## config.mk

```make
export PLATFORM = asap7
export DESIGN_NAME = madd_share_ctrl
export DESIGN_NICKNAME = d
export VERILOG_FILES = /design/src/rtl/madd_ctrl_pkg.sv /design/src/rtl/madd_rr_arb.sv /design/src/rtl/madd_share_ctrl.sv
export SDC_FILE = /design/constraint.sdc
export NUM_CORES = 1
export LEC_CHECK = 0
export BUFFER_PORTS_ARGS = -buffer_cell BUFx2_ASAP7_75t_R
export CORE_MARGIN = 1.5
export CORE_UTILIZATION = 45
export CORNER = TC
export DETAILED_ROUTE_END_ITERATION = 6
export PLACE_DENSITY = 0.83
export SETUP_SLACK_MARGIN = 20.0
export SLEW_MARGIN = 20
export SYNTH_ARGS = -nofsm -noshare
export SYNTH_HDL_FRONTEND = slang
export SYNTH_HIERARCHICAL = 1
export SYNTH_MINIMUM_KEEP_SIZE = 0
export SYNTH_SLANG_ARGS = --single-unit
```

## constraint.sdc

```tcl
# times in ps, capacitances in fF
create_clock -name clk -period 317 [get_ports clk]
set_input_delay 31.7 -clock clk [delete_from_list [all_inputs] [get_ports clk]]
set_output_delay 31.7 -clock clk [all_outputs]
set_load 1 [all_outputs]
```

## src/rtl/madd_ctrl_pkg.sv

```systemverilog
// Shared types and helpers for the madd_share_ctrl sequencer:
// the FSM state encoding and the exact multiply-add reference.
package madd_ctrl_pkg;

  localparam int DP_IN_W  = 6;
  localparam int DP_OUT_W = 4;

  typedef enum logic [1:0] {
    IDLE = 2'd0,
    EXEC = 2'd1,
    RESP = 2'd2
  } state_t;

  // op = {c[1:0], b[1:0], a[1:0]}; result a*b+c never exceeds 12
  function automatic logic [DP_OUT_W-1:0] madd_exact(input logic [DP_IN_W-1:0] op);
    logic [DP_OUT_W-1:0] prod;
    prod = {2'b00, op[1:0]} * {2'b00, op[3:2]};
    return prod + {2'b00, op[5:4]};
  endfunction

  function automatic logic [3:0] absdiff4(input logic [3:0] x, input logic [3:0] y);
    return (x >= y) ? (x - y) : (y - x);
  endfunction

endpackage

```

## src/rtl/madd_rr_arb.sv

```systemverilog
// Round-robin arbiter: first asserted request at or above ptr, with wrap,
// reported as a one-hot grant plus its index.
module madd_rr_arb #(
  parameter int N_REQ = 2,
  parameter int TAG_W = $clog2(N_REQ)
) (
  input  logic [N_REQ-1:0] req,
  input  logic [TAG_W-1:0] ptr,
  output logic [N_REQ-1:0] grant,
  output logic [TAG_W-1:0] idx,
  output logic             any
);

  logic [TAG_W-1:0] cand;
  logic             hit;

  // Scan from ptr upward; the first hit latches and masks later candidates
  always_comb begin
    grant = '0;
    idx   = '0;
    any   = 1'b0;
    cand  = '0;
    hit   = 1'b0;
    for (int k = 0; k < N_REQ; k++) begin
      cand        = TAG_W'((int'(ptr) + k) % N_REQ);
      hit         = !any && req[cand];
      grant[cand] = grant[cand] | hit;
      idx         = hit ? cand : idx;
      any         = any | hit;
    end
  end

endmodule

```

## src/rtl/madd_share_ctrl.sv

```systemverilog
// Time-shares one approximate multiply-add datapath among N_REQ requesters.
// Define MADD_ERR_MON_EN to build the approximation-error monitor counters.
module madd_share_ctrl
  import madd_ctrl_pkg::*;
#(
  parameter int N_REQ = 2,
  parameter int ET    = 3,
  parameter int CNT_W = 16
) (
  input  logic                       clk,
  input  logic                       rst,
  input  logic [N_REQ-1:0]           req_valid,
  output logic [N_REQ-1:0]           req_ready,
  input  logic [DP_IN_W*N_REQ-1:0]   req_op,
  output logic [DP_IN_W-1:0]         dp_in,
  input  logic [DP_OUT_W-1:0]        dp_out,
  input  logic                       cfg_exact,
  output logic                       resp_valid,
  input  logic                       resp_ready,
  output logic [DP_OUT_W-1:0]        resp_data,
  output logic [$clog2(N_REQ)-1:0]   resp_tag,
  output logic                       busy,
  input  logic                       clr_stats,
  output logic [CNT_W-1:0]           ops_cnt,
  output logic [CNT_W-1:0]           err_cnt,
  output logic [CNT_W-1:0]           viol_cnt,
  output logic [3:0]                 err_max
);

  localparam int TAG_W = $clog2(N_REQ);

  state_t             state;
  state_t             next_state;
  logic [N_REQ-1:0]   grant;
  logic [TAG_W-1:0]   grant_idx;
  logic               grant_any;
  logic               handshake;
  logic [TAG_W-1:0]   rr_ptr;
  logic [TAG_W-1:0]   tag_q;
  logic [DP_IN_W-1:0] grant_op;
  logic [DP_OUT_W-1:0] exact;

  madd_rr_arb #(.N_REQ(N_REQ), .TAG_W(TAG_W)) u_arb (
    .req   (req_valid),
    .ptr   (rr_ptr),
    .grant (grant),
    .idx   (grant_idx),
    .any   (grant_any)
  );

  assign exact = madd_exact(dp_in);
  assign busy  = (state != IDLE);

  always_comb begin
    grant_op = '0;
    for (int i = 0; i < N_REQ; i++) begin
      grant_op = grant_op | (req_op[i*DP_IN_W +: DP_IN_W] & {DP_IN_W{grant[i]}});
    end
  end

  always_ff @(posedge clk or posedge rst) begin
    if (rst) begin
      state <= IDLE;
    end else begin
      state <= next_state;
    end
  end

  // Grants are offered only in IDLE; a response blocks the arbiter until taken
  always_comb begin
    next_state = state;
    req_ready  = '0;
    handshake  = 1'b0;
    case (state)
      IDLE: begin
        if (grant_any) begin
          req_ready  = grant;
          handshake  = 1'b1;
          next_state = EXEC;
        end else begin
          next_state = IDLE;
        end
      end
      EXEC: next_state = RESP;
      RESP: begin
        if (resp_ready) begin
          next_state = IDLE;
        end else begin
          next_state = RESP;
        end
      end
      default: next_state = IDLE;
    endcase
  end

  always_ff @(posedge clk or posedge rst) begin
    if (rst) begin
      rr_ptr     <= '0;
      tag_q      <= '0;
      dp_in      <= '0;
      resp_valid <= 1'b0;
      resp_data  <= '0;
      resp_tag   <= '0;
    end else begin
      if (handshake) begin
        dp_in  <= grant_op;
        tag_q  <= grant_idx;
        rr_ptr <= (grant_idx == TAG_W'(N_REQ - 1)) ? '0 : grant_idx + 1'b1;
      end
      // cfg_exact only matters on the capture edge leaving EXEC
      if (state == EXEC) begin
        resp_data  <= cfg_exact ? exact : dp_out;
        resp_tag   <= tag_q;
        resp_valid <= 1'b1;
      end else if ((state == RESP) && resp_ready) begin
        resp_valid <= 1'b0;
      end
    end
  end

`ifdef MADD_ERR_MON_EN
  localparam logic [CNT_W-1:0] CNT_MAX = {CNT_W{1'b1}};
  logic [3:0] err_d;

  assign err_d = absdiff4(exact, dp_out);

  // Saturating error statistics; clr_stats overrides a same-cycle update
  always_ff @(posedge clk or posedge rst) begin
    if (rst) begin
      ops_cnt  <= '0;
      err_cnt  <= '0;
      viol_cnt <= '0;
      err_max  <= 4'd0;
    end else if (clr_stats) begin
      ops_cnt  <= '0;
      err_cnt  <= '0;
      viol_cnt <= '0;
      err_max  <= 4'd0;
    end else if (state == EXEC) begin
      if (ops_cnt != CNT_MAX) ops_cnt <= ops_cnt + 1'b1;
      if ((err_d != 4'd0) && (err_cnt != CNT_MAX)) err_cnt <= err_cnt + 1'b1;
      if ((err_d > 4'(ET)) && (viol_cnt != CNT_MAX)) viol_cnt <= viol_cnt + 1'b1;
      if (err_d > err_max) err_max <= err_d;
    end
  end
`else
  logic unused_clr_stats;
  assign unused_clr_stats = clr_stats;
  assign ops_cnt  = '0;
  assign err_cnt  = '0;
  assign viol_cnt = '0;
  assign err_max  = 4'd0;
`endif

endmodule

```

==> summary.txt, run 1 <==
Drt
  • Average detailed-routed wire length per instance: 1.48 µm
  • Remaining antenna violation count after routing: 0
  • Router iterations before antenna repair: 4
  • Post-detailed-route via-to-cell ratio: 5.19
  • Violation count after the first detailed-route iteration: 32
  • Detailed-route DRC error count: 0
  • Vias post-DR: 1,338
  • Total detailed-routing wirelength: 383 µm

Layout
  • Fillcell total: 246
  • Area growth, synth to finish: 16.1%
  • Proportion of layout cells with a drive suffix above 1: 0.349
  • Number of diodes: 0
  • Final layout net count: 236

Synth
  • Fraction of registers with async set/reset: 1.00
  • Cell Area, Synth: 18.5 µm²
  • Flip-flop and latch count after synthesis: 16
  • Number of warnings reported in the yosys synthesis log: 33
  • Unique masters post-synth: 29
  • Post-synthesis cell count: 162
  • Mean cell area of the mapped netlist: 0.114 µm²
  • Seq/Total Area, Yosys: 0.328
  • Synth Flop Type: DFFASRHQNx1_ASAP7_75t_R

Critical path
  • Critical path peak fanout: 11
  • Critical path data required time: 285 ps
  • Worst setup path category: reg2out
  • Endpoint arrival time on the critical path: 246 ps
  • Element type at the critical path end: output pin
  • Endpoint of the lowest-slack register-to-register path: resp_data[3]
  • Timing endpoint of the critical path: req_ready[0]
  • R2r startpoint: dp_in[2]
  • Launching element type of the critical path: register
  • FF-to-FF path depth: 4
  • Critical path launch point: state[1]
  • Setup slack on the worst flop-to-flop path: 78 ps

GRT
  • Wire length of the first global-routing pass: 571 µm
  • Pin count of the biggest net entering global routing: 17
  • Grt total ovfl: 0
  • Overall track demand over capacity in global routing: 0.0512
  • Number of global-route vias before repair: 1,261

CTS
  • H-tree levels: 1
  • Hold buffer count at CTS: 0
  • Clock input transition at the sequential cells of the worst setup and hold paths: 29 ps
  • Clock sink total: 16
  • Clock tree from TritonCTS: done
  • Post-CTS resize count: 0
  • Clock latency of the later-clocked register in the worst-skew pair: 44 ps
  • CTS Root Buffer Type: BUFx2_ASAP7_75t_R
  • Bufs on Longest Clock Path: 2
  • Total clock buffers created by CTS: 3
  • Number of buffers added for setup after CTS: 0

Floorplan
  • Starting Density: 0.468
  • Core area: 39.6 µm²
  • Y dimension of the die: 9.41 µm
  • Width of the die: 9.41 µm
  • Area of the die: 88.6 µm²
  • IO Count: 90
  • Number of core rows: 23

Power
  • Switching portion of total power: 0.390
  • Clock network power share: 0.096
  • Net switching power figure: 161 µW
  • Comb pwr share: 0.559
  • VDD IR-drop max: 4980 µV
  • Internal power component: 252 µW
  • PD cells: 19,200 nW/µm²
  • Part of the power in registers: 0.345
  • Leak pwr: 12.5 nW

Timing
  • WHS: 5.49 ps
  • F_max: 3.60 GHz
  • Max-slew violation count: 0
  • Setup TNS: 0 ps
  • Number of failing hold endpoints at the final stage: 0
  • Final critical-path required period: 278 ps
  • Worst Skew: 3.43 ps
  • Slew margin rel.: 0.588
  • Final critical-path share of the clock period: 0.876
  • Final-report setup violation count: 0
  • Unrepaired setup endpoints after global routing: no
  • Slew at the pin closest to its max-slew limit: 132 ps

Job
  • Count of max-cap constraint violations: 0

Run status
  • Outcome: finished clean

Worst hold path
  • Hold Path Class: in2reg

Placement
  • Port-buffer cells: 36
  • GPL Wtd Cong: 0.487
  • Placed wire-length estimate: 335 µm
[how the worst min path moves through the flow]
stage	slack [ps]	start	endpoint	cells past startpoint
final	5	dp_out[2]	resp_data[2]	3
after global routing	4	dp_out[2]	resp_data[2]	3
after CTS	5	dp_out[2]	resp_data[2]	3
after detailed placement	57	resp_data[2]	resp_data[2]	1
after global placement	57	resp_data[2]	resp_data[2]	1
after floorplan	40	dp_out[2]	resp_data[2]	2
[cell usage in the layout, fill, tap and decap left out, drive strengths merged]
cell type   n
TIELO      52
BUF        41
INV        21
DFFASRHQN  16
TIEHI      16
OA21       13
OR3        10
NAND2       9
AO221       7
AND2        4
AO21        4
OR4         4
OR2         3
OA211       2
AOI21       2
AND3        2
XNOR2       2
MAJ         1
AND4        1
OAI21       1
OAI22       1
[cell type report]
class	instances	area, µm²	share of cell area
tie cells	68	2.97	0.138
clock buffers	4	0.394	0.0183
well taps	46	1.34	0.0624
inverters	21	1.08	0.0502
repair buffers	37	2.71	0.126
multi-input cells	66	6.94	0.323
flip-flops and latches	16	6.07	0.282
[metal layers]
layer	GRT usage	wire length, µm	part of all wire
M5	0.0302	37	0.097
M2	0.0869	119	0.31
M6	0	0	0
M4	0.0389	58	0.15
M7	0	0	0
M3	0.0970	168	0.44
[power by group through the flow]
stage	logic (mW)	clock network [mW]	registers [mW]
finish	0.231	0.0396	0.142
global placement	0.227	0	0.145
global route	0.245	0.0417	0.145
CTS	0.230	0.0397	0.143
detailed placement	0.229	0	0.146
floorplan	0.215	0	0.134
[kinds of logic (layout without fill, tap and decap cells)]
family          Yosys count  after routing  share of synthesized area
flops                    16             16                      0.328
compound gates           30             30                      0.185
simple gates             33             33                      0.165
other cells               2             68                    0.00472
fa+ha+maj                 1              1                    0.00709
buf+inv                  78             62                      0.293
xor+xnor                  2              2                     0.0173
[sequential cells by signal, indices dropped and copies added (netlist names)]
signal      flops
dp_in           6
resp_data       4
state           2
resp_tag        1
resp_valid      1
rr_ptr          1
tag_q           1
[Yosys cell counts (3+ instances only)]
cell,count,share of area
INVx2_ASAP7_75t_R,4,0.013
AO21x1_ASAP7_75t_R,4,0.019
OR3x1_ASAP7_75t_R,10,0.047
INVx1_ASAP7_75t_R,15,0.035
AND2x2_ASAP7_75t_R,4,0.019
AO221x1_ASAP7_75t_R,7,0.055
NAND2x1_ASAP7_75t_R,8,0.038
BUFx2_ASAP7_75t_R,54,0.21
OR4x1_ASAP7_75t_R,3,0.017
DFFASRHQNx1_ASAP7_75t_R,16,0.33
OA21x2_ASAP7_75t_R,13,0.072
[per-stage QoR]
step                      instance area [µm²]  cells  setup WS [ps]  total power [mW]   util
final                                    21.5    258           39.4             0.413  0.543
after global routing                     21.5    258           27.1             0.431  0.543
after CTS                                21.4    257           28.6             0.413  0.541
after detailed placement                 21.0    253           75.5             0.375  0.531
after global placement                   21.0    253           77.0             0.372  0.531
after floorplan                          21.4    228           86.3             0.348      -
[critical path: stages, from the launching register on]
cell,delay (ps)
DFFASRHQNx1_ASAP7_75t_R,77
NAND2x2_ASAP7_75t_R,18
OR2x2_ASAP7_75t_R,33
INVx2_ASAP7_75t_R,25
AND2x2_ASAP7_75t_R,27
BUFx2_ASAP7_75t_R,19
Power figures use the tool's default switching activity.
==> run 2, diff against run 1 <==
--- a/config.mk
+++ b/config.mk
@@ -6,12 +6,14 @@
 export NUM_CORES = 1
 export LEC_CHECK = 0
 export BUFFER_PORTS_ARGS = -buffer_cell BUFx2_ASAP7_75t_R
+export CORE_ASPECT_RATIO = 0.7
 export CORE_MARGIN = 1.5
 export CORE_UTILIZATION = 45
 export CORNER = TC
 export DETAILED_ROUTE_END_ITERATION = 6
 export PLACE_DENSITY = 0.83
 export SETUP_SLACK_MARGIN = 20.0
+export SKIP_CTS_REPAIR_TIMING = 1
 export SLEW_MARGIN = 20
 export SYNTH_ARGS = -nofsm -noshare
 export SYNTH_HDL_FRONTEND = slang
==> run 2 against run 1 <==
  * Final cell count shrank 2.7%
  * Register-to-register slack worse by 2 ps
  * Worst hold slack better by 1.1 ps
  * Combinational power grew 2%
  * Clock power shrank 2%
  * First-iteration DRC count fell by 34%
  * Flip-flop and latch count did not move
  * Clock skew decreased by 0.28 ps
  * Critical endpoint unchanged
  * Highest routed layer unchanged
==> summary.txt, run 2 (synthesis results as in run 1) <==
GRT
  • Number of global-route vias before repair: 1,235
  • Wire length of the first global-routing pass: 574 µm
  • Overall track demand over capacity in global routing: 0.0520
  • Grt total ovfl: 0
  • Pin count of the biggest net entering global routing: 17

Floorplan
  • Number of core rows: 19
  • Width of the die: 10.7 µm
  • Area of the die: 89.2 µm²
  • Y dimension of the die: 8.37 µm
  • Starting Density: 0.474
  • Core area: 39.1 µm²
  • IO Count: 90

Critical path
  • Critical path peak fanout: 11
  • FF-to-FF path depth: 5
  • Kind of cell with the highest combined delay on the critical path: simple AND/OR/NAND/NOR gates
  • R2r startpoint: dp_in[1]
  • Launching element type of the critical path: register
  • Worst setup path category: reg2out
  • Slowest stage cell, crit path: DFFASRHQNx1_ASAP7_75t_R
  • Endpoint of the lowest-slack register-to-register path: resp_data[2]
  • Setup slack on the worst flop-to-flop path: 76 ps
  • Critical path data required time: 285 ps
  • Endpoint arrival time on the critical path: 247 ps
  • Worst path cell trace: NAND2x2 > OR2x2 > INVx2 > AND2x2 > BUFx2
  • Number of buffer and inverter instances along the worst setup path: 2
  • Max stage delay on crit path: 78 ps
  • Element type at the critical path end: output pin

Power
  • Total power after layout: 417 µW
  • VDD IR-drop max: 4080 µV
  • Leak pwr: 12.6 nW
  • PD cells: 19,500 nW/µm²

Drt
  • Remaining antenna violation count after routing: 0
  • Violation count after the first detailed-route iteration: 21
  • Total detailed-routing wirelength: 394 µm
  • Average detailed-routed wire length per instance: 1.57 µm
  • Router iterations before antenna repair: 4
  • Detailed-route DRC error count: 0
  • Vias post-DR: 1,328
  • Post-detailed-route via-to-cell ratio: 5.29

Placement
  • Placed wire-length estimate: 351 µm
  • Pre-CTS setup slack: 74.8 ps
  • Port-buffer cells: 36
  • GPL Wtd Cong: 0.506

Timing
  • Post-layout worst setup margin: 38.6 ps
  • Unrepaired setup endpoints after global routing: no
  • Setup TNS: 0 ps
  • Final critical-path share of the clock period: 0.878
  • Max-slew violation count: 0
  • Final-report setup violation count: 0
  • Worst Skew: 3.14 ps
  • F_max: 3.59 GHz
  • Number of failing hold endpoints at the final stage: 0
  • Slew at the pin closest to its max-slew limit: 132 ps
  • Final critical-path required period: 278 ps
  • Slew margin rel.: 0.588

Worst hold path
  • Hold path depth: 3
  • Hold Startpoint: dp_out[2]
  • Hold Path Class: in2reg
  • Capture endpoint of the worst hold path: resp_data[2]

Layout
  • Proportion of layout cells with a drive suffix above 1: 0.352
  • Fillcell total: 251
  • Area growth, synth to finish: 15.4%
  • Largest Register: dp_in
  • Biggest registers after layout: dp_in x6, resp_data x4, state x2
  • Max reg flops: 6
  • Leading cell types in the layout, fill and taps excluded: 52 x TIELOx1_ASAP7_75t_R, 39 x BUFx2_ASAP7_75t_R, 16 x DFFASRHQNx1_ASAP7_75t_R, 16 x TIEHIx1_ASAP7_75t_R, 15 x INVx1_ASAP7_75t_R
  • Most common cell after layout, fill and taps aside: TIELOx1_ASAP7_75t_R
  • Final layout net count: 237
  • Number of diodes: 0

CTS
  • Clock input transition at the sequential cells of the worst setup and hold paths: 28 ps
  • Total clock buffers created by CTS: 3
  • Clock latency of the later-clocked register in the worst-skew pair: 44 ps
  • Bufs on Longest Clock Path: 2
  • Clock sink total: 16
  • Clock tree from TritonCTS: done
  • H-tree levels: 1
  • CTS Root Buffer Type: BUFx2_ASAP7_75t_R

Run status
  • Outcome: finished clean

Job
  • Count of max-cap constraint violations: 0
==> run 2: changes by cell type in the layout (fill, tap and decap cells not counted) <==
cell,delta
BUFx3_ASAP7_75t_R,+1
==> run 2: tightest hold or removal path: cells and delay by family <==
kind            cells  cell delay (ps)
compound gates      2               21
buf+inv             1               16
==> run 2: metrics by stage <==
stage | utilization | area (µm²) | hold slack (ps) | std cells
2_1_floorplan | - | 21.4 | 39.9 | 228
4_1_cts | 0.542 | 21.2 | 5.59 | 249
5_1_grt | 0.547 | 21.4 | 5.58 | 251
3_5_place_dp | 0.532 | 20.8 | 58.3 | 245
6_report | 0.547 | 21.4 | 6.58 | 251
3_3_place_gp | 0.532 | 20.8 | 57.0 | 245
==> run 2: area by class of cell <==
cell class                 instances  area (µm²)  area share
sequential                        16        6.07       0.284
multi-input combinational         66        6.94       0.325
tie                               68        2.97       0.139
timing repair buffer              38        2.80       0.131
inverter                          21        1.08      0.0505
tap                               38        1.11      0.0519
clock buffer                       4       0.394      0.0184
==> run 2: worst max path at each step <==
stage                        start  depth (start not counted)           end
after floorplan           dp_in[3]                          5  resp_data[2]
after global placement    dp_in[1]                          5  resp_data[2]
after detailed placement  dp_in[1]                          5  resp_data[2]
after CTS                 state[1]                          5  req_ready[1]
after global routing      state[1]                          5  req_ready[1]
final                     state[1]                          5  req_ready[0]
==> run 2: routing by layer <==
metal  part of all wire  vias to the layer above  global-route usage  routed length (µm)
M7                    0                        -                   0                   0
M6                    0                        0                   0                   0
M5                 0.11                        0              0.0304                  42
M4                 0.15                       56              0.0384                  58
M3                 0.41                      120              0.0926                 163
M2                 0.33                      643              0.0979                 129
M1                    -                      509                   -                   -
==> run 2: power breakdown <==
part	switching [mW]	internal, mW
combinational	0.108	0.127
clock	0.0185	0.0203
sequential	0.0363	0.107
total	0.163	0.254
==> run 3, diff against run 2 <==
--- a/config.mk
+++ b/config.mk
@@ -8,10 +8,10 @@
 export BUFFER_PORTS_ARGS = -buffer_cell BUFx2_ASAP7_75t_R
 export CORE_ASPECT_RATIO = 0.7
 export CORE_MARGIN = 1.5
-export CORE_UTILIZATION = 45
+export CORE_UTILIZATION = 40
 export CORNER = TC
 export DETAILED_ROUTE_END_ITERATION = 6
-export PLACE_DENSITY = 0.83
+export PLACE_DENSITY = 0.78
 export SETUP_SLACK_MARGIN = 20.0
 export SKIP_CTS_REPAIR_TIMING = 1
 export SLEW_MARGIN = 20
==> constraint.sdc (replaced) <==
# times in ps, capacitances in fF
create_clock -name clk -period 230 [get_ports clk]
set_input_delay 23 -clock clk [delete_from_list [all_inputs] [get_ports clk]]
set_output_delay 23 -clock clk [all_outputs]
set_load 1 [all_outputs]
==> run 3 against run 2 <==
  * The flow now finishes with violations (negative setup slack)
  * Via count increased by 6.0%
  * Largest cell class unchanged
  * Combinational power increased by 78%
  * Die area increased by 8.4%
  * Setup slack got worse by 44 ps
  * Largest power group unchanged
  * Final cell count increased by 6.8%
  * Clock power increased by 42%
  * Routed wire length increased by 9.1%
==> summary.txt, run 3 (synthesis results as in run 1) <==
Run status
  • Outcome: finished, violations left
  • Violations in the final reports: negative setup slack

Floorplan
  • Core area: 43.7 µm²
  • Y dimension of the die: 8.69 µm
  • Starting Density: 0.423
  • Area of the die: 96.8 µm²
  • Width of the die: 11.1 µm
  • IO Count: 90
  • Number of core rows: 20

CTS
  • CTS Root Buffer Type: BUFx2_ASAP7_75t_R
  • Clock input transition at the sequential cells of the worst setup and hold paths: 29 ps
  • Clock latency of the later-clocked register in the worst-skew pair: 45 ps
  • Total clock buffers created by CTS: 3
  • Clock tree from TritonCTS: done
  • Bufs on Longest Clock Path: 2
  • H-tree levels: 1
  • Clock sink total: 16

Worst hold path
  • Hold Path Class: in2reg

Placement
  • Pre-CTS setup slack: 0.446 ps
  • GPL Wtd Cong: 0.487
  • Port-buffer cells: 36
  • Placed wire-length estimate: 351 µm
  • DP Area: 21.7 µm²

Layout
  • Biggest registers after layout: dp_in x6, resp_data x4, state x2
  • Largest Register: dp_in
  • Most common cell after layout, fill and taps aside: TIELOx1_ASAP7_75t_R
  • Number of diodes: 0
  • Max reg flops: 6
  • Final layout net count: 252
  • Layout Utilization: 0.535
  • Proportion of layout cells with a drive suffix above 1: 0.408
  • Leading cell types in the layout, fill and taps excluded: 52 x TIELOx1_ASAP7_75t_R, 39 x BUFx2_ASAP7_75t_R, 16 x DFFASRHQNx1_ASAP7_75t_R, 16 x TIEHIx1_ASAP7_75t_R
  • Area growth, synth to finish: 26.4%
  • Final design area excluding fillers: 23.4 µm²

GRT
  • Pin count of the biggest net entering global routing: 17
  • Overall track demand over capacity in global routing: 0.0502
  • Grt total ovfl: 0
  • Number of global-route vias before repair: 1,266
  • Wire length of the first global-routing pass: 623 µm

Timing
  • Setup TNS: -12.7 ps
  • F_max: 4.26 GHz
  • Slew margin rel.: 0.577
  • Unrepaired setup endpoints after global routing: yes
  • Post-layout worst setup margin: -4.99 ps
  • Number of failing hold endpoints at the final stage: 0
  • Final critical-path share of the clock period: 1.02
  • Max-slew violation count: 0
  • Final-report setup violation count: 3
  • Final critical-path required period: 235 ps
  • Slew at the pin closest to its max-slew limit: 135 ps
  • Worst Skew: 3.49 ps

Drt
  • Detailed-route DRC error count: 0
  • Post-detailed-route via-to-cell ratio: 5.25
  • Remaining antenna violation count after routing: 0
  • Router iterations before antenna repair: 3
  • Uppermost layer routed: M5
  • Wire length on M2: 148 µm
  • M4 routed WL: 51 µm
  • Vias post-DR: 1,408
  • Violation count after the first detailed-route iteration: 27
  • Average detailed-routed wire length per instance: 1.60 µm
  • Total detailed-routing wirelength: 430 µm
  • Wire length on M3: 176 µm

Power
  • VDD IR-drop max: 6730 µV
  • Total power after layout: 658 µW
  • Leak pwr: 15.5 nW
  • PD cells: 28,100 nW/µm²

Critical path
  • Element type at the critical path end: output pin
  • Worst path cell trace: NAND2x2 > OR2x6 > INVx6 > AND2x4 > BUFx6f
  • Worst setup path category: reg2out
  • Critical path data required time: 207 ps
  • Slowest stage cell, crit path: DFFASRHQNx1_ASAP7_75t_R
  • Critical path peak fanout: 4
  • Max stage delay on crit path: 76 ps
  • Endpoint arrival time on the critical path: 212 ps
  • Launching element type of the critical path: register

Job
  • Count of max-cap constraint violations: 0
run 3: changes by cell type in the layout (fill, tap and decap cells not counted), moves of 2 or more:
cell and delta:
AND2x2_ASAP7_75t_R -2, BUFx3_ASAP7_75t_R +9, BUFx6f_ASAP7_75t_R +5, INVx1_ASAP7_75t_R -2, AND2x4_ASAP7_75t_R +2
run 3: worst paths after layout:
| kind | startpoint | end | slack, ps | cells past startpoint |
|---|---|---|---|---|
| max | state[1] | req_ready[0] | -5 | 5 |
| min | cfg_exact | resp_data[2] | 5 | 3 |
| max reg2reg | dp_in[3] | resp_data[1] | -3 | 5 |
| min reg2reg | resp_data[2] | resp_data[2] | 57 | 1 |
| max in group asynchronous | rst | resp_data[3] | 197 | 2 |
| min in group asynchronous | rst | dp_in[0] | 5 | 2 |
run 3: stage by stage:
step	std cells	hold slack [ps]
2_1_floorplan	228	31.2
3_3_place_gp	254	50.3
3_5_place_dp	254	50.3
4_1_cts	258	-3.65
5_1_grt	268	3.71
6_report	268	4.97
run 3: layout make-up:
type	count	area [µm²]
well taps	40	1.17
tie cells	68	2.97
clock buffers	4	0.394
multi-input cells	66	7.20
fillers	269	20.3
flip-flops and latches	16	6.07
repair buffers	53	4.43
inverters	21	1.17
run 3: report_power, final:
group          total (mW)  internal [mW]  switching (mW)
clock              0.0550         0.0280          0.0271
combinational       0.419          0.235           0.184
sequential          0.184          0.147          0.0370
total               0.658          0.410           0.248
run 3: critical path, delay by kind of cell, from the launching register on:
kind	cells	cell delay, ps
buf+inv	2	24
flops	1	76
simple gates	3	66
run 3: layer usage:
metal	vias up	GRT usage
M2	695	0.0953
M1	539	-
M6	0	0
M4	54	0.0329
M3	120	0.0856
M5	0	0.0374
M7	-	0
